The PDK used here is ASAP7 with modified .lib files: the timing, capacitance and power values were changed, while the .lef, .gds and wire RC files are unchanged. All results below are for the modified .lib, and differ from what the original PDK gives.

`src/rtl/aeolus_alu_pkg.sv`:
```
// aeolus_alu_pkg
// Shared constants and types for the Aeolus ALU datapath.
//   IN_WIDTH_DEF  : default operand width of the A/B registers
//   OUT_WIDTH_DEF : default width of the ALU result, shifter input and accumulator
//   alu_op_e      : operation selected by the strobe priority encoder
package aeolus_alu_pkg;

    localparam int IN_WIDTH_DEF  = 4;
    localparam int OUT_WIDTH_DEF = 8;

    typedef enum logic [2:0] {
        OP_NONE = 3'd0,
        OP_ADD  = 3'd1,
        OP_SUB  = 3'd2,
        OP_AND  = 3'd3,
        OP_OR   = 3'd4,
        OP_XOR  = 3'd5,
        OP_INV  = 3'd6,
        OP_CLR  = 3'd7
    } alu_op_e;

endpackage

```
`src/rtl/aeolus_alu_datapath_alu_core.sv`:
```
// alu_core
// Purely combinational arithmetic/logic function of the Aeolus datapath.
// Ports:
//   in1, in2 : W-bit operands
//   op       : operation (alu_op_e)
//   result   : W-bit result, modulo 2^W
//   carry    : carry out of bit W-1 for OP_ADD, borrow (in1 < in2) for OP_SUB,
//              0 for every other operation
module alu_core
    import aeolus_alu_pkg::*;
#(
    parameter int W = OUT_WIDTH_DEF
) (
    input  logic [W-1:0] in1,
    input  logic [W-1:0] in2,
    input  alu_op_e      op,
    output logic [W-1:0] result,
    output logic         carry
);

    logic [W:0] sum;

    assign sum = {1'b0, in1} + {1'b0, in2};

    always_comb begin
        result = '0;
        carry  = 1'b0;
        case (op)
            OP_ADD: begin
                result = sum[W-1:0];
                carry  = sum[W];
            end
            OP_SUB: begin
                result = in1 - in2;
                carry  = (in1 < in2);
            end
            OP_AND:  result = in1 & in2;
            OP_OR:   result = in1 | in2;
            OP_XOR:  result = in1 ^ in2;
            OP_INV:  result = ~in1;
            OP_CLR:  result = '0;
            default: result = '0;
        endcase
    end

endmodule

```
`src/rtl/aeolus_alu_datapath.sv`:
```
// aeolus_alu_datapath
// Accumulator datapath: strobe decode, operand select, one alu_core and the
// accumulator / overflow registers.
// Build option: define AEOLUS_ALU_OVF_EN to register the overflow flag;
// without it ovf is constant 0 and no overflow register exists.
// Ports:
//   clk, reset          : rising-edge clock, synchronous active-low reset
//   add..snzs           : decoded instruction strobes (normally one-hot)
//   sf                  : shifter flag, qualifies snza / snzs
//   a_in, b_in          : IN_WIDTH register values
//   shift_in            : OUT_WIDTH shifter output
//   acc_out             : accumulator
//   alu_out             : combinational ALU result
//   ovf                 : registered carry/borrow flag
module aeolus_alu_datapath
    import aeolus_alu_pkg::*;
#(
    parameter int IN_WIDTH  = IN_WIDTH_DEF,
    parameter int OUT_WIDTH = OUT_WIDTH_DEF
) (
    input  logic                 clk,
    input  logic                 reset,
    input  logic                 add,
    input  logic                 sub,
    input  logic                 and_op,
    input  logic                 or_op,
    input  logic                 xor_op,
    input  logic                 inv,
    input  logic                 clr,
    input  logic                 snza,
    input  logic                 snzs,
    input  logic                 sf,
    input  logic [IN_WIDTH-1:0]  a_in,
    input  logic [IN_WIDTH-1:0]  b_in,
    input  logic [OUT_WIDTH-1:0] shift_in,
    output logic [OUT_WIDTH-1:0] acc_out,
    output logic [OUT_WIDTH-1:0] alu_out,
    output logic                 ovf
);

    logic                 sel_shift;
    logic                 sel_a;
    logic                 add_eff;
    logic                 acc_en;
    logic [OUT_WIDTH-1:0] a_ext;
    logic [OUT_WIDTH-1:0] b_ext;
    logic [OUT_WIDTH-1:0] in1;
    logic [OUT_WIDTH-1:0] in2;
    logic                 alu_carry;
    alu_op_e              op;

    assign a_ext = {{(OUT_WIDTH-IN_WIDTH){1'b0}}, a_in};
    assign b_ext = {{(OUT_WIDTH-IN_WIDTH){1'b0}}, b_in};

    // snz* only take effect when the shifter flag is set
    assign sel_shift = snzs & sf;
    assign sel_a     = snza & sf;
    assign add_eff   = add | sel_a | sel_shift;
    assign acc_en    = clr | add_eff | sub | and_op | or_op | xor_op | inv;

    // snzs wins over snza if both qualify
    always_comb begin
        in1 = a_ext;
        in2 = b_ext;
        if (sel_shift) begin
            in1 = acc_out;
            in2 = shift_in;
        end else if (sel_a) begin
            in1 = acc_out;
            in2 = a_ext;
        end
    end

    // Priority encoder: clr > add_eff > sub > and > or > xor > inv
    always_comb begin
        op = OP_NONE;
        if (clr)         op = OP_CLR;
        else if (add_eff) op = OP_ADD;
        else if (sub)    op = OP_SUB;
        else if (and_op) op = OP_AND;
        else if (or_op)  op = OP_OR;
        else if (xor_op) op = OP_XOR;
        else if (inv)    op = OP_INV;
    end

    alu_core #(
        .W (OUT_WIDTH)
    ) u_alu_core (
        .in1    (in1),
        .in2    (in2),
        .op     (op),
        .result (alu_out),
        .carry  (alu_carry)
    );

    always_ff @(posedge clk) begin
        if (!reset) begin
            acc_out <= '0;
        end else if (acc_en) begin
            acc_out <= alu_out;
        end
    end

`ifdef AEOLUS_ALU_OVF_EN
    always_ff @(posedge clk) begin
        if (!reset) begin
            ovf <= 1'b0;
        end else if (acc_en) begin
            ovf <= alu_carry;
        end
    end
`else
    logic unused_carry;
    assign unused_carry = alu_carry;
    assign ovf          = 1'b0;
`endif

endmodule

```
`config.mk`:
```
export PLATFORM = asap7
export DESIGN_NAME = aeolus_alu_datapath
export DESIGN_NICKNAME = d
export VERILOG_FILES = /design/src/rtl/aeolus_alu_pkg.sv /design/src/rtl/aeolus_alu_datapath_alu_core.sv /design/src/rtl/aeolus_alu_datapath.sv
export SDC_FILE = /design/constraint.sdc
export NUM_CORES = 1
export LEC_CHECK = 0
export BUFFER_PORTS_ARGS = -buffer_cell BUFx2_ASAP7_75t_R
export CAP_MARGIN = 15
export CORE_MARGIN = 2
export CORE_UTILIZATION = 50
export CORNER = TC
export CTS_BUF_LIST = BUFx8_ASAP7_75t_R BUFx16f_ASAP7_75t_R
export DETAILED_ROUTE_END_ITERATION = 8
export PLACE_DENSITY = 0.77
export SETUP_SLACK_MARGIN = 30.0
export SLEW_MARGIN = 30
export SYNTH_ARGS = -nofsm -noshare
export SYNTH_HDL_FRONTEND = slang
export SYNTH_SLANG_ARGS = --single-unit
export TC_NLDM_LIB_FILES = /design/modified/asap7sc7p5t_AO_RVT_TT_nldm_211120.lib /design/modified/asap7sc7p5t_INVBUF_RVT_TT_nldm_220122.lib /design/modified/asap7sc7p5t_OA_RVT_TT_nldm_211120.lib /design/modified/asap7sc7p5t_SIMPLE_RVT_TT_nldm_211120.lib /design/modified/asap7sc7p5t_SEQ_RVT_TT_nldm_220123.lib
```
`constraint.sdc`:
```
# times in ps, capacitances in fF
create_clock -name clk -period 1115 [get_ports clk]
set_input_delay 167.25 -clock clk [delete_from_list [all_inputs] [get_ports clk]]
set_output_delay 167.25 -clock clk [all_outputs]
set_load 1 [all_outputs]
```
`asap7_excerpts/config.mk`:
```
# From asap7/config.mk (excerpt)
# The design's config.mk overrides what is set with ?=.
export DONT_USE_CELLS          = *x1p*_ASAP7* *xp*_ASAP7*
export DONT_USE_CELLS          += SDF* ICG*
export IO_PLACER_H             ?= M4
export IO_PLACER_V             ?= M5
export MIN_ROUTING_LAYER       ?= M2
export MIN_CLK_ROUTING_LAYER   ?= M4
export MAX_ROUTING_LAYER       ?= M7
```
`asap7_excerpts/tech.lef`:
```
# From asap7/lef/asap7_tech_1x_201209.lef (excerpt)
LAYER M1
  TYPE ROUTING ;
  DIRECTION VERTICAL ;
  PITCH 0.036 ;
  WIDTH 0.018 ;
END M1
LAYER M2
  TYPE ROUTING ;
  DIRECTION HORIZONTAL ;
  WIDTH 0.018 ;
  PITCH 0.045 0.036 ;
END M2
LAYER M3
  TYPE ROUTING ;
  DIRECTION VERTICAL ;
  PITCH 0.036 ;
  WIDTH 0.018 ;
END M3
LAYER M4
  TYPE ROUTING ;
  DIRECTION HORIZONTAL ;
  PITCH 0.048 ;
  WIDTH 0.024 ;
END M4
LAYER M5
  TYPE ROUTING ;
  DIRECTION VERTICAL ;
  PITCH 0.048 ;
  WIDTH 0.024 ;
END M5
LAYER M6
  TYPE ROUTING ;
  DIRECTION HORIZONTAL ;
  PITCH 0.064 ;
  WIDTH 0.032 ;
END M6
LAYER M7
  TYPE ROUTING ;
  DIRECTION VERTICAL ;
  PITCH 0.064 ;
  WIDTH 0.032 ;
  TYPE ROUTING ;
  DIRECTION VERTICAL ;
END M7
# From asap7/lef/asap7sc7p5t_28_R_1x_220121a.lef (excerpt)
SITE asap7sc7p5t
  CLASS CORE ;
  SIZE 0.054 BY 0.270 ;
END asap7sc7p5t
```
`asap7_excerpts/setRC.tcl`:
```
# From asap7/setRC.tcl (excerpt)
# Resistance in kohm and capacitance in fF, per um of wire. Final timing uses extracted values instead.
set_layer_rc -layer M2 -resistance 4.62311E-02 -capacitance 1.84542E-01
set_layer_rc -layer M3 -resistance 3.63251E-02 -capacitance 1.53955E-01
set_layer_rc -layer M4 -resistance 2.03083E-02 -capacitance 1.89434E-01
set_layer_rc -layer M5 -resistance 1.93005E-02 -capacitance 1.71593E-01
set_layer_rc -layer M6 -resistance 1.18619E-02 -capacitance 1.76146E-01
set_layer_rc -layer M7 -resistance 1.25311E-02 -capacitance 1.47030E-01
set_wire_rc -signal -resistance 3.23151E-02 -capacitance 1.73323E-01
set_wire_rc -clock -resistance 5.13971E-02 -capacitance 1.44549E-01
```
`asap7_excerpts/modified/cells.lib`:
```
/* Modified .lib (not the original ASAP7 values) */
/* An excerpt, not the whole library; the values are the modified ones that the flow read. It holds,
   for a selection of cell families, the type with the most instances after synthesis of run 1. It
   also covers part of the worst setup path after layout of run 1. Some of that path's arcs have
   their delay table, with only the index points near the path's slews and loads. Of an arc's
   conditions, only those that set its delay on the path are kept. Further tables are examples, with
   their first few index points only. All files have the units and conditions of the first. Other
   cells, attributes and tables are omitted. */
/* /design/modified/asap7sc7p5t_AO_RVT_TT_nldm_211120.lib (modified) */
library (asap7sc7p5t_AO_RVT_TT_nldm_211120) {
  delay_model : table_lookup;
  capacitive_load_unit (1,ff);
  leakage_power_unit : "1pW";
  time_unit : "1ps";
  voltage_unit : "1V";
  nom_voltage : 0.7;
  lu_table_template (delay_template_7x7_x1) {
    variable_1 : input_net_transition;
    variable_2 : total_output_net_capacitance;
  }
  cell (AO21x1_ASAP7_75t_R) {
    area : 0.08748;
    leakage_power () {
      value : 169.866;
    }
    pin (Y) {
      direction : output;
      function : "(A1 * A2) + (B)";
      max_capacitance : 46.08;
    }
    pin (A1) {
      direction : input;
      capacitance : 0.728393;
    }
    pin (A2) {
      direction : input;
      capacitance : 0.746726;
    }
    pin (B) {
      direction : input;
      capacitance : 0.747665;
    }
  }
  cell (AO31x2_ASAP7_75t_R) {
    area : 0.23328;
    pin (Y) {
      direction : output;
      function : "(A1 * A2 * A3) + (B)";
      max_capacitance : 92.16;
      timing () {
        related_pin : "A3";
        timing_sense : positive_unate;
        timing_type : combinational;
        cell_rise (delay_template_7x7_x1) {
          index_1 ("10, 20, 40");
          index_2 ("1.44, 2.88, 5.76");
          values ( \
            "37.1633, 43.3024, 53.9133", \
            "40.0967, 46.2071, 56.847", \
            "44.8871, 51.0826, 61.8368" \
          );
        }
      }
    }
    pin (A1) {
      direction : input;
      capacitance : 1.4509;
    }
    pin (A2) {
      direction : input;
      capacitance : 1.35053;
    }
    pin (A3) {
      direction : input;
      capacitance : 1.33705;
    }
    pin (B) {
      direction : input;
      capacitance : 1.19443;
    }
  }
}
/* /design/modified/asap7sc7p5t_INVBUF_RVT_TT_nldm_220122.lib (modified) */
library (asap7sc7p5t_INVBUF_RVT_TT_nldm_211120) {
  lu_table_template (delay_template_7x7_x1) {
    variable_1 : input_net_transition;
    variable_2 : total_output_net_capacitance;
  }
  cell (BUFx2_ASAP7_75t_R) {
    area : 0.0729;
    leakage_power () {
      value : 289.223;
    }
    pin (Y) {
      direction : output;
      function : "A";
      max_capacitance : 92.16;
      timing () {
        related_pin : "A";
        timing_sense : positive_unate;
        timing_type : combinational;
        cell_fall (delay_template_7x7_x1) {
          index_1 ("5, 10, 20");
          index_2 ("1.44, 2.88, 5.76, 11.52, 23.04");
          values ( \
            "35.2758, 41.0988, 51.1508, 69.6361, 105.611", \
            "38.4947, 44.3592, 54.4123, 72.8986, 108.939", \
            "45.5235, 51.2245, 61.1496, 79.8307, 115.854" \
          );
        }
      }
    }
    pin (A) {
      direction : input;
      capacitance : 0.678534;
    }
  }
  cell (INVx1_ASAP7_75t_R) {
    area : 0.04374;
    leakage_power () {
      value : 78.7846;
    }
    pin (Y) {
      direction : output;
      function : "!A";
      max_capacitance : 46.08;
      timing () {
        related_pin : "A";
        timing_sense : negative_unate;
        timing_type : combinational;
        cell_rise (delay_template_7x7_x1) {
          index_1 ("5, 10");
          index_2 ("0.72, 1.44");
          values ( \
            "7.66694, 10.9238", \
            "9.65629, 12.8936" \
          );
        }
      }
    }
    pin (A) {
      direction : input;
      capacitance : 0.545537;
    }
  }
}
/* /design/modified/asap7sc7p5t_OA_RVT_TT_nldm_211120.lib (modified) */
library (asap7sc7p5t_OA_RVT_TT_nldm_211120) {
  lu_table_template (delay_template_7x7_x1) {
    variable_1 : input_net_transition;
    variable_2 : total_output_net_capacitance;
  }
  power_lut_template (power_template_7x7_x1) {
    variable_1 : input_transition_time;
    variable_2 : total_output_net_capacitance;
  }
  cell (OA21x2_ASAP7_75t_R) {
    area : 0.10206;
    leakage_power () {
      value : 489.01;
    }
    pin (Y) {
      direction : output;
      function : "(A1 * B) + (A2 * B)";
      max_capacitance : 92.16;
      timing () {
        related_pin : "B";
        timing_sense : positive_unate;
        timing_type : combinational;
        when : "(A1 * !A2)";
        cell_fall (delay_template_7x7_x1) {
          index_1 ("10, 20, 40, 80");
          index_2 ("2.88, 5.76");
          values ( \
            "34.2781, 42.4194", \
            "39.962, 48.135", \
            "49.7588, 58.0765", \
            "63.3951, 72.0548" \
          );
        }
      }
      internal_power () {
        related_pin : "B";
        when : "(!A1 * A2)";
        rise_power (power_template_7x7_x1) {
          index_1 ("5, 10, 20");
          index_2 ("1.44, 2.88");
          values ( \
            "0.106412, 0.111554", \
            "0.104143, 0.109131", \
            "0.10158, 0.103888" \
          );
        }
      }
    }
    pin (A1) {
      direction : input;
      capacitance : 0.698902;
    }
    pin (A2) {
      direction : input;
      capacitance : 0.736963;
    }
    pin (B) {
      direction : input;
      capacitance : 0.721544;
    }
  }
}
/* /design/modified/asap7sc7p5t_SIMPLE_RVT_TT_nldm_211120.lib (modified) */
library (asap7sc7p5t_SIMPLE_RVT_TT_nldm_211120) {
  lu_table_template (delay_template_7x7_x1) {
    variable_1 : input_net_transition;
    variable_2 : total_output_net_capacitance;
  }
  power_lut_template (power_template_7x7_x1) {
    variable_1 : input_transition_time;
    variable_2 : total_output_net_capacitance;
  }
  cell (AND2x2_ASAP7_75t_R) {
    area : 0.08748;
    leakage_power () {
      value : 311.555;
    }
    pin (Y) {
      direction : output;
      function : "(A * B)";
      max_capacitance : 92.16;
    }
    pin (A) {
      direction : input;
      capacitance : 0.575158;
    }
    pin (B) {
      direction : input;
      capacitance : 0.626323;
    }
  }
  cell (AND2x4_ASAP7_75t_R) {
    area : 0.1458;
    pin (Y) {
      direction : output;
      function : "(A * B)";
      max_capacitance : 184.32;
      timing () {
        related_pin : "B";
        timing_sense : positive_unate;
        timing_type : combinational;
        cell_fall (delay_template_7x7_x1) {
          index_1 ("40, 80, 160");
          index_2 ("2.88, 5.76");
          values ( \
            "57.7277, 63.7535", \
            "74.7105, 81.28", \
            "98.6242, 105.738" \
          );
        }
      }
    }
    pin (A) {
      direction : input;
      capacitance : 1.21716;
    }
    pin (B) {
      direction : input;
      capacitance : 1.17384;
    }
  }
  cell (MAJx2_ASAP7_75t_R) {
    area : 0.13122;
    leakage_power () {
      value : 283.163;
    }
    pin (Y) {
      direction : output;
      function : "(A * B) + (A * C) + (B * C)";
      max_capacitance : 92.16;
      timing () {
        related_pin : "A";
        timing_sense : positive_unate;
        timing_type : combinational;
        cell_rise (delay_template_7x7_x1) {
          index_1 ("5, 10");
          index_2 ("1.44, 2.88");
          values ( \
            "30.5291, 35.9464", \
            "32.6073, 38.0138" \
          );
        }
      }
    }
    pin (A) {
      direction : input;
      capacitance : 0.651404;
    }
    pin (B) {
      direction : input;
      capacitance : 1.2292;
    }
    pin (C) {
      direction : input;
      capacitance : 1.04532;
    }
  }
  cell (NAND2x1_ASAP7_75t_R) {
    area : 0.08748;
    leakage_power () {
      value : 154.188;
    }
    pin (Y) {
      direction : output;
      function : "(!A) + (!B)";
      max_capacitance : 46.08;
      timing () {
        related_pin : "A";
        timing_sense : negative_unate;
        timing_type : combinational;
        cell_rise (delay_template_7x7_x1) {
          index_1 ("5, 10, 20");
          index_2 ("0.72, 1.44");
          values ( \
            "12.6601, 16.2764", \
            "14.7528, 18.4879", \
            "19.2159, 22.8805" \
          );
        }
      }
    }
    pin (A) {
      direction : input;
      capacitance : 1.0892;
    }
    pin (B) {
      direction : input;
      capacitance : 1.08936;
    }
  }
  cell (NOR2x1_ASAP7_75t_R) {
    area : 0.08748;
    leakage_power () {
      value : 108.323;
    }
    pin (Y) {
      direction : output;
      function : "(!A * !B)";
      max_capacitance : 46.08;
      timing () {
        related_pin : "A";
        timing_sense : negative_unate;
        timing_type : combinational;
        cell_rise (delay_template_7x7_x1) {
          index_1 ("5, 10, 20");
          index_2 ("0.72, 1.44, 2.88");
          values ( \
            "12.6298, 16.4477, 23.9691", \
            "14.6759, 18.524, 26.0845", \
            "17.9245, 22.2065, 29.8076" \
          );
        }
      }
    }
    pin (A) {
      direction : input;
      capacitance : 1.1816;
    }
    pin (B) {
      direction : input;
      capacitance : 1.20027;
    }
  }
  cell (OR3x1_ASAP7_75t_R) {
    area : 0.08748;
    leakage_power () {
      value : 134.35;
    }
    pin (Y) {
      direction : output;
      function : "(A) + (B) + (C)";
      max_capacitance : 46.08;
    }
    pin (A) {
      direction : input;
      capacitance : 0.763047;
    }
    pin (B) {
      direction : input;
      capacitance : 0.71345;
    }
    pin (C) {
      direction : input;
      capacitance : 0.713819;
    }
  }
  cell (OR5x1_ASAP7_75t_R) {
    area : 0.11664;
    pin (Y) {
      direction : output;
      function : "(A) + (B) + (C) + (D) + (E)";
      max_capacitance : 46.08;
      timing () {
        related_pin : "D";
        timing_sense : positive_unate;
        timing_type : combinational;
        cell_fall (delay_template_7x7_x1) {
          index_1 ("20, 40, 80");
          index_2 ("0.72, 1.44");
          values ( \
            "94.7367, 103.698", \
            "101.764, 110.751", \
            "112.572, 121.792" \
          );
        }
      }
    }
    pin (A) {
      direction : input;
      capacitance : 0.666493;
    }
    pin (B) {
      direction : input;
      capacitance : 0.60587;
    }
    pin (C) {
      direction : input;
      capacitance : 0.603728;
    }
    pin (D) {
      direction : input;
      capacitance : 0.60454;
    }
    pin (E) {
      direction : input;
      capacitance : 0.652668;
    }
  }
  cell (TIELOx1_ASAP7_75t_R) {
    area : 0.04374;
    leakage_power () {
      value : 3.84097;
    }
    pin (L) {
      direction : output;
      function : "0";
    }
  }
  cell (XNOR2x2_ASAP7_75t_R) {
    area : 0.16038;
    leakage_power () {
      value : 614.996;
    }
    pin (Y) {
      direction : output;
      function : "(A * B) + (!A * !B)";
      max_capacitance : 92.16;
      timing () {
        related_pin : "A";
        timing_sense : negative_unate;
        timing_type : combinational;
        when : "!B";
        cell_fall (delay_template_7x7_x1) {
          index_1 ("10, 20, 40");
          index_2 ("1.44, 2.88");
          values ( \
            "42.8741, 47.2676", \
            "46.6324, 51.0074", \
            "52.2724, 56.6532" \
          );
        }
      }
      internal_power () {
        related_pin : "B";
        when : "!A";
        rise_power (power_template_7x7_x1) {
          index_1 ("5, 10, 20");
          index_2 ("1.44, 2.88");
          values ( \
            "0.259536, 0.26369", \
            "0.257438, 0.26142", \
            "0.254348, 0.25833" \
          );
        }
      }
    }
    pin (A) {
      direction : input;
      capacitance : 1.16719;
    }
    pin (B) {
      direction : input;
      capacitance : 1.12842;
    }
  }
  cell (XOR2x2_ASAP7_75t_R) {
    area : 0.16038;
    pin (Y) {
      direction : output;
      function : "(A * !B) + (!A * B)";
      max_capacitance : 92.16;
      timing () {
        related_pin : "A";
        timing_sense : negative_unate;
        timing_type : combinational;
        when : "B";
        cell_rise (delay_template_7x7_x1) {
          index_1 ("10, 20, 40, 80");
          index_2 ("1.44, 2.88, 5.76");
          values ( \
            "40.8957, 45.4996, 53.3906", \
            "44.8355, 49.3903, 57.2677", \
            "51.105, 55.7053, 63.5885", \
            "60.1573, 64.7335, 72.6027" \
          );
        }
      }
    }
    pin (A) {
      direction : input;
      capacitance : 1.105;
    }
    pin (B) {
      direction : input;
      capacitance : 1.16644;
    }
  }
}
/* /design/modified/asap7sc7p5t_SEQ_RVT_TT_nldm_220123.lib (modified) */
library (asap7sc7p5t_SEQ_RVT_TT_nldm_220123) {
  lu_table_template (delay_template_7x7) {
    variable_1 : input_net_transition;
    variable_2 : total_output_net_capacitance;
  }
  power_lut_template (passive_power_template_7x1) {
    variable_1 : input_transition_time;
  }
  cell (DFFHQNx1_ASAP7_75t_R) {
    area : 0.2916;
    leakage_power () {
      value : 307.848;
    }
    pin (QN) {
      direction : output;
      function : "IQN";
      max_capacitance : 46.08;
      timing () {
        related_pin : "CLK";
        timing_sense : non_unate;
        timing_type : rising_edge;
        cell_rise (delay_template_7x7) {
          index_1 ("5, 10");
          index_2 ("0.72, 1.44");
          values ( \
            "50.1676, 55.3816", \
            "52.0141, 57.234" \
          );
        }
      }
    }
    pin (CLK) {
      direction : input;
      capacitance : 0.408273;
      internal_power () {
        when : "(!D * !QN)";
        fall_power (passive_power_template_7x1) {
          index_1 ("5, 10, 20");
          values ( \
            "0.355779, 0.353651, 0.349994" \
          );
        }
      }
    }
    pin (D) {
      direction : input;
      capacitance : 0.480587;
    }
    ff (IQN,IQNN) {
      clocked_on : "CLK";
      next_state : "!D";
    }
  }
}
```
The following results are with the modified .lib, not the original.
* Word-level counts from Yosys, hierarchy flattened
Cells that the tools add are included.
Storage, ports and cells: register bits 8, input bits 28, output and inout bits 17, word-level logic and storage cells 35
Cells by class: $add $sub $neg 2, equal/unequal tests 6, multiplexer cells 12, bitwise operators 14
Operators by type and width (count):
- case mux 8 bit (6 select lines) | 1
- two-way mux 8 bit | 3
- two-way mux 3 bit | 7
- == test 3 bit, second input constant | 3
- adder 8 bit | 1
- bitwise AND 8 bit | 1
- NOT 8 bit | 1
- OR 1 bit | 8
- OR 8 bit | 1
- subtractor 8 bit | 1
- bitwise XOR 8 bit | 1
- == test 3 x 2 -> 1 bit, second input constant | 2
- two-way mux 4 bit | 1
- == test 3 x 1 -> 1 bit, second input constant | 1
- bitwise AND 1 bit | 2

* Logic depth before layout (Yosys ltp)
Gate-level depths: netlist of run 1.
depth after elaboration 9, gate-level depth with buffers 11, gate-level depth less buffers 10

* Hierarchy
A second synthesis of run 1 with hierarchy kept.
Unflattened totals: cells, all modules 258, area, all modules 27.702 um2
By module, submodules not included:
- alu_core | instances 1, cells an instance 171, area an instance 17.554 um2
- aeolus_alu_datapath | instances 1, cells an instance 87, area an instance 10.148 um2

* Least setup slack after synthesis of run 1
OpenSTA, ideal clock, no wires.
kind input to output, from input port sf, to output port alu_out[7], data arrival time 827.1 ps, path slack 120.6 ps, stages 11, buffers on the path 2, path through BUFx6f -> AND2x4 -> BUFx5 -> AO221x2 -> OR5x1 -> XNOR2x2 -> OR3x2 -> AND2x4 -> AO32x1 -> XNOR2x2 -> AO21x1
Between the ends: longest elaborated chain between the ends 7, elaborated cells on any way between the ends 23
RTL lines:
- from (decl) | line aeolus_alu_datapath.sv:32 | input logic sf,
- branches (longest 6 deep; another with subtractor 8 bit)
- case mux 8 bit (6 select lines) (*) | line aeolus_alu_datapath_alu_core.sv:28 | case (op)
- to (decl) | line aeolus_alu_datapath.sv:37 | output logic [OUT_WIDTH-1:0] alu_out,
Every way passes the cells marked *.

* Final worst setup path of run 1
from input port snzs, to output port alu_out[7]
Between the ends: longest elaborated chain between the ends 6, elaborated cells on any way between the ends 19
RTL lines:
- from (decl) | line aeolus_alu_datapath.sv:31 | input logic snzs,
- bitwise AND 1 bit (*) | line aeolus_alu_datapath.sv:56 | assign sel_shift = snzs & sf;
- branches (longest 4 deep; another with subtractor 8 bit)
- case mux 8 bit (6 select lines) (*) | line aeolus_alu_datapath_alu_core.sv:28
Marks and branches as above.

* The excerpt's cells in the synthesized netlist of run 1
Instances and area:
- INVx1 | count 22, total area 0.962 um2
- AO21x1 | count 16, total area 1.400 um2
- OA21x2 | count 14, total area 1.429 um2
- AND2x2 | count 13, total area 1.137 um2
- NAND2x1 | count 11, total area 0.962 um2
- XNOR2x2 | count 10, total area 1.604 um2
- NOR2x1 | count 10, total area 0.875 um2
- DFFHQNx1 | count 8, total area 2.333 um2
- OR3x1 | count 8, total area 0.700 um2
- MAJx2 | count 6, total area 0.787 um2
- AND2x4 | count 4, total area 0.583 um2
- XOR2x2 | count 3, total area 0.481 um2
- OR5x1 | count 3, total area 0.350 um2
- BUFx2 | count 3, total area 0.219 um2
- AO31x2 | count 1, total area 0.233 um2
- TIELOx1 | count 1, total area 0.044 um2
- other types (23) | count 62, total area 7.407 um2
- total | count 195, total area 21.506 um2

* Cell delays on the worst setup path of the routed design of run 1
Loads are pin plus wire capacitance. Wire resistance can move a delay away from a plain table lookup.
Launch: kind input to output, input arrival 167.2 ps
Arcs:
- BUFx2 | timing arc A->Y, transitions fall->fall, input wire delay 0.1 ps, input transition 0.2 ps, fanout 7, load 6.12 fF, cell delay 48.9 ps
- AND2x4 | timing arc B->Y, transitions fall->fall, input wire delay 0.2 ps, input transition 49.3 ps, fanout 6, load 5.47 fF, cell delay 66.9 ps
- AO32x1 | timing arc B2->Y, transitions fall->fall, input wire delay 0.7 ps, input transition 29.7 ps, fanout 3, load 2.78 fF, cell delay 75.5 ps
- OR2x2 | timing arc B->Y, transitions fall->fall, input wire delay 0.2 ps, input transition 43.1 ps, fanout 2, load 1.79 fF, cell delay 68.8 ps
- BUFx3 | timing arc A->Y, transitions fall->fall, input wire delay 0.1 ps, input transition 26.1 ps, fanout 3, load 2.51 fF, cell delay 48.8 ps
- OR5x1 | timing arc D->Y, transitions fall->fall, input wire delay 0.2 ps, input transition 20.7 ps, fanout 1, load 0.78 fF, cell delay 95.7 ps
- OA21x2 | timing arc B->Y, transitions fall->fall, input wire delay 0.1 ps, input transition 32.6 ps, fanout 3, load 2.99 fF, cell delay 46.3 ps
- XOR2x2 | timing arc A->Y, transitions fall->rise, input wire delay 0.4 ps, input transition 27.1 ps, fanout 3, load 3.72 fF, cell delay 53.9 ps
- AO31x2 | timing arc A3->Y, transitions rise->rise, input wire delay 0.2 ps, input transition 27.9 ps, fanout 2, load 2.12 fF, cell delay 44.8 ps
- AO32x1 | timing arc A2->Y, transitions rise->rise, input wire delay 0.2 ps, input transition 27.3 ps, fanout 1, load 1.22 fF, cell delay 50.6 ps
- XNOR2x2 | timing arc A->Y, transitions rise->fall, input wire delay 0.1 ps, input transition 31.9 ps, fanout 2, load 1.64 fF, cell delay 50.6 ps
- AO21x1 | timing arc A2->Y, transitions fall->fall, input wire delay 0.1 ps, input transition 15.4 ps, fanout 1, load 0.70 fF, cell delay 36.5 ps
- BUFx2 | timing arc A->Y, transitions fall->fall, input wire delay 0.0 ps, input transition 18.6 ps, fanout 1, load 1.29 fF, cell delay 43.9 ps
End of the path: data arrival time 901.0 ps, required time 947.8 ps, path slack 46.8 ps

The following results are with the modified .lib, not the original.
==> flow_summary.yaml, run 1 <==
synth:
  syn_inst: 195
  syn-num-nets: 224
  synthArstFlopShare: 0
  synth_top_area_cell: "DFFHQNx1"
  synth_flop_cell: "DFFHQNx1"
  synth_cell_type_count: 39
  synth_area_leaders: "DFFHQNx1, XNOR2x2, OA21x2"
  avgSynthCellArea_um2: 0.110
  ys_ff_latch: 8
  synth_top_area_share: 0.108
  syn-cell-area_um2: 21.5
  yosysWarnings: 1
  yosysSeqAreaShare: 0.108
finish:
  regArea_um2: 2.33
  stdcell_count: 300
  n_fill_cell: 232
  final_common_cell: "BUFx2"
  finalNetCount: 285
  syn_to_final_growth_pct: 28.8
  regMostFlops: "acc_out"
  top_regs: "acc_out (8)"
  drive_gt1_frac: 0.539
  layout_common_cells: "BUFx2, INVx1, BUFx3"
  multi_input_area_um2: 17.6
  largest_reg_flops: 8
  antenna_cells: 0
  final_util: 0.688
pwr:
  switching_share: 0.469
  power_frac_clock: 0.183
  p_leak_uw: 0.0470
  comb_power_share: 0.673
  internal-power_uw: 25.3
  p_seq_frac: 0.144
  p_switching_uw: 22.3
  powerDensity_nw_per_um2: 1720
  ir_worst_vdd_mv: 0.505
placed_design:
  place_congestion: 0.527
  placedCellCount: 287
  dp_hpwl_um: 455
  port_buffers: 43
detailed_routing:
  wl_um: 515
  first_iter_violations: 43
  viasPerCell: 6.71
  vias: 2014
  wire_per_inst_um: 1.72
  first_pass_iters: 4
  antenna_left: 0
  drc: 0
sta:
  layout_min_cycle_time_ps: 1068
  rsz0062_at_grt: "true"
  finalMaxSlewViolations: 0
  tightest_slew_ps: 116
  hold_violations: 0
  min_period_over_period: 0.958
  fin_tns_setup_ps: 0
  slew_headroom: 0.637
  fin_skew_ps: 1.59
  fmax_ghz: 0.936
  hold-worst-slack_ps: 127
  setup_viol: 0
setup_path:
  endpoint_kind: "output pin"
  start_kind: "input port"
  critical_path.slowest_cell: "OR5x1"
  reg2reg_depth: 10
  crit_type: "in2out"
  r2r_slack_ps: 557
  crit_chain: "BUFx2, AND2x4, AO32x1, OR2x2, BUFx3, OR5x1, OA21x2, XOR2x2, AO31x2, AO32x1, XNOR2x2, AO21x1, BUFx2"
  cp_data_required_time_ps: 948
  r2r_end: "acc_out[6]$_SDFFE_PN0P_"
  path_buf_inv: 3
  cpPeakStageDelay_ps: 96
  worstPathMaxFanout: 7
  arrival_ps: 901
  critPathTopFamily: "compound AO/OA/AOI/OAI gates"
  rr_startpoint: "acc_out[0]$_SDFFE_PN0P_"
clock_tree:
  hold_buffers: 0
  clockBufferDepth: 2
  h-tree-depth: 1
  clk-insertion-delay-late_ps: 85
  cts_buffers: 3
  cts.sinks: 8
  clk_pin_slew_ps: 18
  root_buffer: "BUFx8"
  cts_tree: "done"
floorplan:
  rows: 23
  start_util: 0.534
  fp.dieH_um: 10.6
  io_pins: 45
  dieArea_um2: 111
  die_w_um: 10.6
  core_area_um2: 40.2
min_path:
  min_path_type: "reg2reg"
  whs_path_depth: 3
  worstHoldEndpoint: "acc_out[5]$_SDFFE_PN0P_"
  min_from: "acc_out[5]$_SDFFE_PN0P_"
grt:
  track_usage: 0.0546
  grt_pass1_wl_um: 820
  grt_max_degree: 10
  grt_pass1_vias: 1766
  overflow: 0
outcome:
  status: "finished clean"
job:
  max_cap_violations: 0
## logic make-up (layout without fill, tap and decap cells)
kind of cell | Yosys count | count (layout) | share of synthesized area
AOI/OAI and AO/OA | 62 | 62 | 0.343
xor gates and xnor gates | 13 | 13 | 0.0969
adders and majority gates | 7 | 7 | 0.0461
buffers and inverters | 28 | 87 | 0.0712
DFF | 8 | 8 | 0.108
other | 1 | 1 | 0.00203
and+or+nand+nor | 76 | 76 | 0.332
## layout make-up
class	instances	share of cell area
Multi-Input combinational cell	158	0.636
Timing Repair Buffer	62	0.176
Sequential cell	8	0.0842
Tap cell	46	0.0484
Inverter	22	0.0347
Clock buffer	3	0.0189
Tie cell	1	0.00158
## cell usage after synthesis (3+ instances only)
master	number
INVx1	22
AO21x1	16
OA21x2	14
AND2x2	13
NAND2x1	11
NOR2x1	10
XNOR2x2	10
AND3x1	9
DFFHQNx1	8
OR3x1	8
AND4x1	7
OR2x2	7
MAJx2	6
OAI21x1	6
OA211x2	5
AND2x4	4
AO32x1	4
AO221x1	3
AOI221x1	3
BUFx2	3
OR5x1	3
XOR2x2	3
## power groups by stage
stage / logic, µW / clock network, µW / registers (µW)
3_3_place_gp: 30.8 / 0 / 7.05
5_1_grt: 33.8 / 9.27 / 6.92
2_1_floorplan: 23.8 / 0 / 6.97
3_5_place_dp: 31.1 / 0 / 7.05
4_1_cts: 31.6 / 8.90 / 6.85
6_report: 32.0 / 8.73 / 6.85
## worst min-delay path: stages (launching register included)
cell	delay (ps)
DFFHQNx1	53
INVx1	20
OA21x2	44
OA21x2	26
## routing by layer
metal | wire (µm) | vias to the layer above | track usage
M5 | 21 | 0 | 0.0153
M3 | 232 | 124 | 0.105
M2 | 206 | 1043 | 0.124
M7 | 0 | - | 0
M1 | - | 824 | -
M4 | 55 | 23 | 0.0203
M6 | 0 | 0 | 0
## repair_timing
| action | CTS | global route |
|---|---|---|
| pin swaps | 4 | 9 |
| setup buffers | 4 | 6 |
| cloned | 0 | 0 |
| resized for setup | 0 | 3 |
| endpoints found under the setup margin | 1 | 2 |
## worst max path at each step
stage          start         end  slack, ps  cells after the start
6_report        snzs  alu_out[7]         47                     13
3_3_place_gp      sf  alu_out[7]         13                     12
2_1_floorplan     sf  alu_out[7]        121                     11
4_1_cts         snzs  alu_out[7]         31                     13
5_1_grt         snzs  alu_out[6]         28                     12
3_5_place_dp      sf  alu_out[7]          4                     12
## per-stage QoR
stage	area [µm²]	setup slack (ps)	total power (µW)
after floorplan	21.5	121	30.8
after global placement	26.3	12.6	37.9
after detailed placement	26.3	4.17	38.2
after CTS	27.1	31.4	47.4
after global routing	27.7	28.0	50.0
final	27.7	46.8	47.6
(Power assumes the default switching activity.)
==> run 2, diff against run 1 <==
--- a/config.mk
+++ b/config.mk
@@ -10,7 +10,7 @@
 export CORE_MARGIN = 2
 export CORE_UTILIZATION = 50
 export CORNER = TC
-export CTS_BUF_LIST = BUFx8_ASAP7_75t_R BUFx16f_ASAP7_75t_R
+export CTS_BUF_LIST = BUFx4_ASAP7_75t_R BUFx8_ASAP7_75t_R BUFx16f_ASAP7_75t_R
 export DETAILED_ROUTE_END_ITERATION = 8
 export PLACE_DENSITY = 0.77
 export SETUP_SLACK_MARGIN = 30.0
The following results are with the modified .lib, not the original.
==> flow_summary.yaml, run 2 (synthesis results as in run 1) <==
clock_tree:
  clk-insertion-delay-late_ps: 94
  cts.sinks: 8
  clockBufferDepth: 2
  h-tree-depth: 1
  cts_tree: "done"
  root_buffer: "BUFx4"
  cts_buffers: 3
  clk_pin_slew_ps: 22
placed_design:
  port_buffers: 43
  dp_hpwl_um: 455
  placed_area_um2: 26.3
  place_congestion: 0.527
  placedCellCount: 287
pwr:
  p_total_uw: 44.5
  powerDensity_nw_per_um2: 1620
  p_leak_uw: 0.0463
  ir_worst_vdd_mv: 0.482
sta:
  slew_headroom: 0.637
  hold_violations: 0
  finalMaxSlewViolations: 0
  fin_skew_ps: 2.11
  rsz0062_at_grt: "true"
  min_period_over_period: 0.958
  fmax_ghz: 0.936
  tightest_slew_ps: 116
  fin_tns_setup_ps: 0
  layout_min_cycle_time_ps: 1068
  setup_viol: 0
finish:
  stdcell_count: 300
  top_regs: "acc_out (8)"
  final_util: 0.683
  layout_common_cells: "BUFx2, INVx1, BUFx3"
  drive_gt1_frac: 0.539
  final_common_cell: "BUFx2"
  antenna_cells: 0
  syn_to_final_growth_pct: 27.8
  finalNetCount: 285
  regMostFlops: "acc_out"
  largest_reg_flops: 8
  fin_area_um2: 27.5
grt:
  grt_pass1_wl_um: 818
  grt_pass1_vias: 1763
  track_usage: 0.0547
  grt_max_degree: 10
  overflow: 0
floorplan:
  dieArea_um2: 111
  io_pins: 45
  rows: 23
  core_area_um2: 40.2
  fp.dieH_um: 10.6
  die_w_um: 10.6
  start_util: 0.534
setup_path:
  arrival_ps: 901
  r2r_slack_ps: 557
  cp_data_required_time_ps: 948
  endpoint_kind: "output pin"
  start_kind: "input port"
  worstPathMaxFanout: 7
  crit_type: "in2out"
detailed_routing:
  first_pass_iters: 3
  drc: 0
  wire_per_inst_um: 1.72
  wl_m3_um: 229
  viasPerCell: 6.69
  antenna_left: 0
  wl_m4_um: 55
  wl_m2_um: 207
  first_iter_violations: 37
  vias: 2008
  wl_um: 515
min_path:
  min_path_type: "reg2reg"
job:
  max_cap_violations: 0
outcome:
  status: "finished clean"
[run 2: cell count changes in the layout (fill, tap and decap cells not counted)]
cell,before,now
BUFx8,3,0
BUFx4,0,3
[run 2: final cells by class]
type / instances / area, µm²
fill: 236 / 12.8
multi-input combinational: 158 / 17.6
tap: 46 / 1.34
clock buffer: 3 / 0.306
inverter: 22 / 0.962
sequential: 8 / 2.33
timing repair buffer: 62 / 4.87
tie: 1 / 0.0437
[run 2: worst paths after layout]
| check | from | endpoint | cells past startpoint |
|---|---|---|---|
| max | snzs | alu_out[7] | 13 |
| min reg2reg | acc_out[5]$_SDFFE_PN0P_ | acc_out[5]$_SDFFE_PN0P_ | 3 |
| min | acc_out[5]$_SDFFE_PN0P_ | acc_out[5]$_SDFFE_PN0P_ | 3 |
| max reg2reg | acc_out[0]$_SDFFE_PN0P_ | acc_out[6]$_SDFFE_PN0P_ | 10 |
[run 2: worst max-delay path, cell delays in order]
cell	delay, ps
BUFx2	49
AND2x4	67
AO32x1	76
OR2x2	69
BUFx3	49
OR5x1	96
OA21x2	46
XOR2x2	54
AO31x2	45
AO32x1	51
XNOR2x2	51
AO21x1	37
BUFx2	44
[run 2: power by group]
group	internal, µW	total [µW]	switching (µW)	leakage [µW]
Combinational	13.2	32.0	18.8	0.0431
Sequential	6.29	6.84	0.545	0.00241
Clock	3.05	5.64	2.60	0.000759
Total	22.5	44.5	21.9	0.0463
[run 2: layer usage]
metal  up-vias  share of wire  track usage
M6           0              0            0
M2        1036           0.40        0.124
M4          23           0.11       0.0192
M5           0          0.045       0.0186
M1         824              -            -
M3         125           0.44        0.104
M7           -              0            0
[run 2: repair_timing]
item                       4_1_cts  5_1_grt
setup buffers                    4        6
pin swaps                        4        9
hold buffers                     0        0
setup endpoints to repair        1        2
gates resized for setup          0        3
[run 2: per-stage QoR]
| stage | hold slack [ps] | worst slack (ps) |
|---|---|---|
| 3_5_place_dp | 126 | 4.17 |
| 6_report | 126 | 46.5 |
| 4_1_cts | 127 | 31.4 |
| 5_1_grt | 131 | 28.0 |
| 3_3_place_gp | 125 | 12.6 |
| 2_1_floorplan | 123 | 121 |
==> run 3, diff against run 2 <==
--- a/config.mk
+++ b/config.mk
@@ -13,6 +13,7 @@
 export CTS_BUF_LIST = BUFx4_ASAP7_75t_R BUFx8_ASAP7_75t_R BUFx16f_ASAP7_75t_R
 export DETAILED_ROUTE_END_ITERATION = 8
 export PLACE_DENSITY = 0.77
+export REMOVE_ABC_BUFFERS = 1
 export SETUP_SLACK_MARGIN = 30.0
 export SLEW_MARGIN = 30
 export SYNTH_ARGS = -nofsm -noshare
The following results are with the modified .lib, not the original.
==> flow_summary.yaml, run 3 (synthesis results as in run 1) <==
detailed_routing:
  drc: 0
  wl_m2_um: 209
  vias: 2023
  wl_m4_um: 62
  wl_um: 532
  wire_per_inst_um: 1.76
  viasPerCell: 6.70
  wl_m3_um: 245
  antenna_left: 0
  first_pass_iters: 3
  first_iter_violations: 60
setup_path:
  critPathTopFamily: "compound AO/OA/AOI/OAI gates"
  cp_data_required_time_ps: 948
  worstPathMaxFanout: 5
  endpoint_kind: "output pin"
  critical_path.slowest_cell: "AND4x2"
  crit_type: "in2out"
  crit_top_cell: "BUFx2"
  arrival_ps: 894
  start_kind: "input port"
  path_buf_inv: 3
  crit_chain: "BUFx2, OAI21x1, BUFx3, AOI221x1, AND4x2, AO221x1, OA211x2, OR2x2, AO32x1, XNOR2x2, AO21x1, BUFx2"
  cpPeakStageDelay_ps: 85
sta:
  setup_viol: 0
  slew_headroom: 0.641
  layout_min_cycle_time_ps: 1061
  hold_violations: 0
  tightest_slew_ps: 115
  finalMaxSlewViolations: 0
  fmax_ghz: 0.942
  rsz0062_at_grt: "false"
  min_period_over_period: 0.952
  fin_skew_ps: 2.22
  fin_tns_setup_ps: 0
clock_tree:
  h-tree-depth: 1
  clk_pin_slew_ps: 23
  cts.sinks: 8
  root_buffer: "BUFx4"
  clk-insertion-delay-late_ps: 94
  hold_buffers: 0
  cts_tree: "done"
  cts_buffers: 3
  clockBufferDepth: 2
finish:
  stdcell_count: 302
  layout_common_cells: "BUFx2, INVx1, BUFx3"
  regMostFlops: "acc_out"
  syn_to_final_growth_pct: 28.6
  drive_gt1_frac: 0.543
  largest_reg_flops: 8
  top_regs: "acc_out (8)"
  antenna_cells: 0
  final_common_cell: "BUFx2"
  finalNetCount: 287
  fin_area_um2: 27.7
pwr:
  p_leak_uw: 0.0470
  ir_worst_vdd_mv: 0.479
  powerDensity_nw_per_um2: 1610
grt:
  grt_busiest_layer: "M2"
  use_m2: 0.126
  m3_usage: 0.110
  grt_max_degree: 10
  overflow: 0
  grt_pass1_vias: 1885
  track_usage: 0.0563
  m4_usage: 0.0217
  grt_pass1_wl_um: 851
min_path:
  min_path_type: "reg2reg"
floorplan:
  dieArea_um2: 111
  rows: 23
  io_pins: 45
  fp.dieH_um: 10.6
  start_util: 0.534
  core_area_um2: 40.2
  die_w_um: 10.6
placed_design:
  dp_hpwl_um: 463
  place_congestion: 0.517
  placed_area_um2: 26.3
  placedCellCount: 288
  port_buffers: 43
job:
  max_cap_violations: 0
outcome:
  status: "finished clean"
==> run 3: changes by cell type in the layout (fill, tap and decap cells not counted) <==
cell   delta
BUFx3     +2
==> run 3: tightest hold or removal path: stages, from the launching register on <==
cell,delay [ps]
DFFHQNx1,54
INVx1,15
AO21x1,37
AND2x2,37
==> run 3: layout make-up <==
type                            instances  area, µm²
Inverter                               22      0.962
Timing Repair Buffer                   64       5.04
Fill cell                             257       12.6
Sequential cell                         8       2.33
Tap cell                               46       1.34
Clock buffer                            3      0.306
Tie cell                                1     0.0437
Multi-Input combinational cell        158       17.6
==> run 3: stage by stage <==
step | hold slack (ps) | utilization | worst slack, ps | total power, µW
2_1_floorplan | 123 | - | 94.4 | 30.2
3_3_place_gp | 125 | 0.655 | 17.3 | 37.9
3_5_place_dp | 127 | 0.655 | 12.5 | 38.3
4_1_cts | 128 | 0.678 | 41.6 | 44.4
5_1_grt | 134 | 0.687 | 34.6 | 46.8
6_report | 128 | 0.687 | 53.7 | 44.5
==> run 3: power breakdown <==
group / switching [µW] / internal, µW
Clock: 2.57 / 3.05
Combinational: 18.8 / 13.2
Sequential: 0.564 / 6.29
==> run 3: path summary, 6_finish.rpt <==
path / start / end / slack (ps) / cells after the start
max: snzs / alu_out[7] / 54 / 12
min: acc_out[0]$_SDFFE_PN0P_ / acc_out[0]$_SDFFE_PN0P_ / 128 / 3
max reg2reg: acc_out[0]$_SDFFE_PN0P_ / acc_out[6]$_SDFFE_PN0P_ / 556 / 10
min reg2reg: acc_out[0]$_SDFFE_PN0P_ / acc_out[0]$_SDFFE_PN0P_ / 128 / 3
==> run 3: repair_timing <==
item / in CTS / in global routing
pin swaps: 7 / 4
resized for setup: 1 / 2
setup buffers: 7 / 4
setup endpoints to repair: 1 / 2
==> run 3: routing by layer <==
metal	share of wire	up-vias
M7	0	-
M2	0.39	1062
M4	0.12	18
M3	0.46	115
M6	0	0
M5	0.030	0
M1	-	828
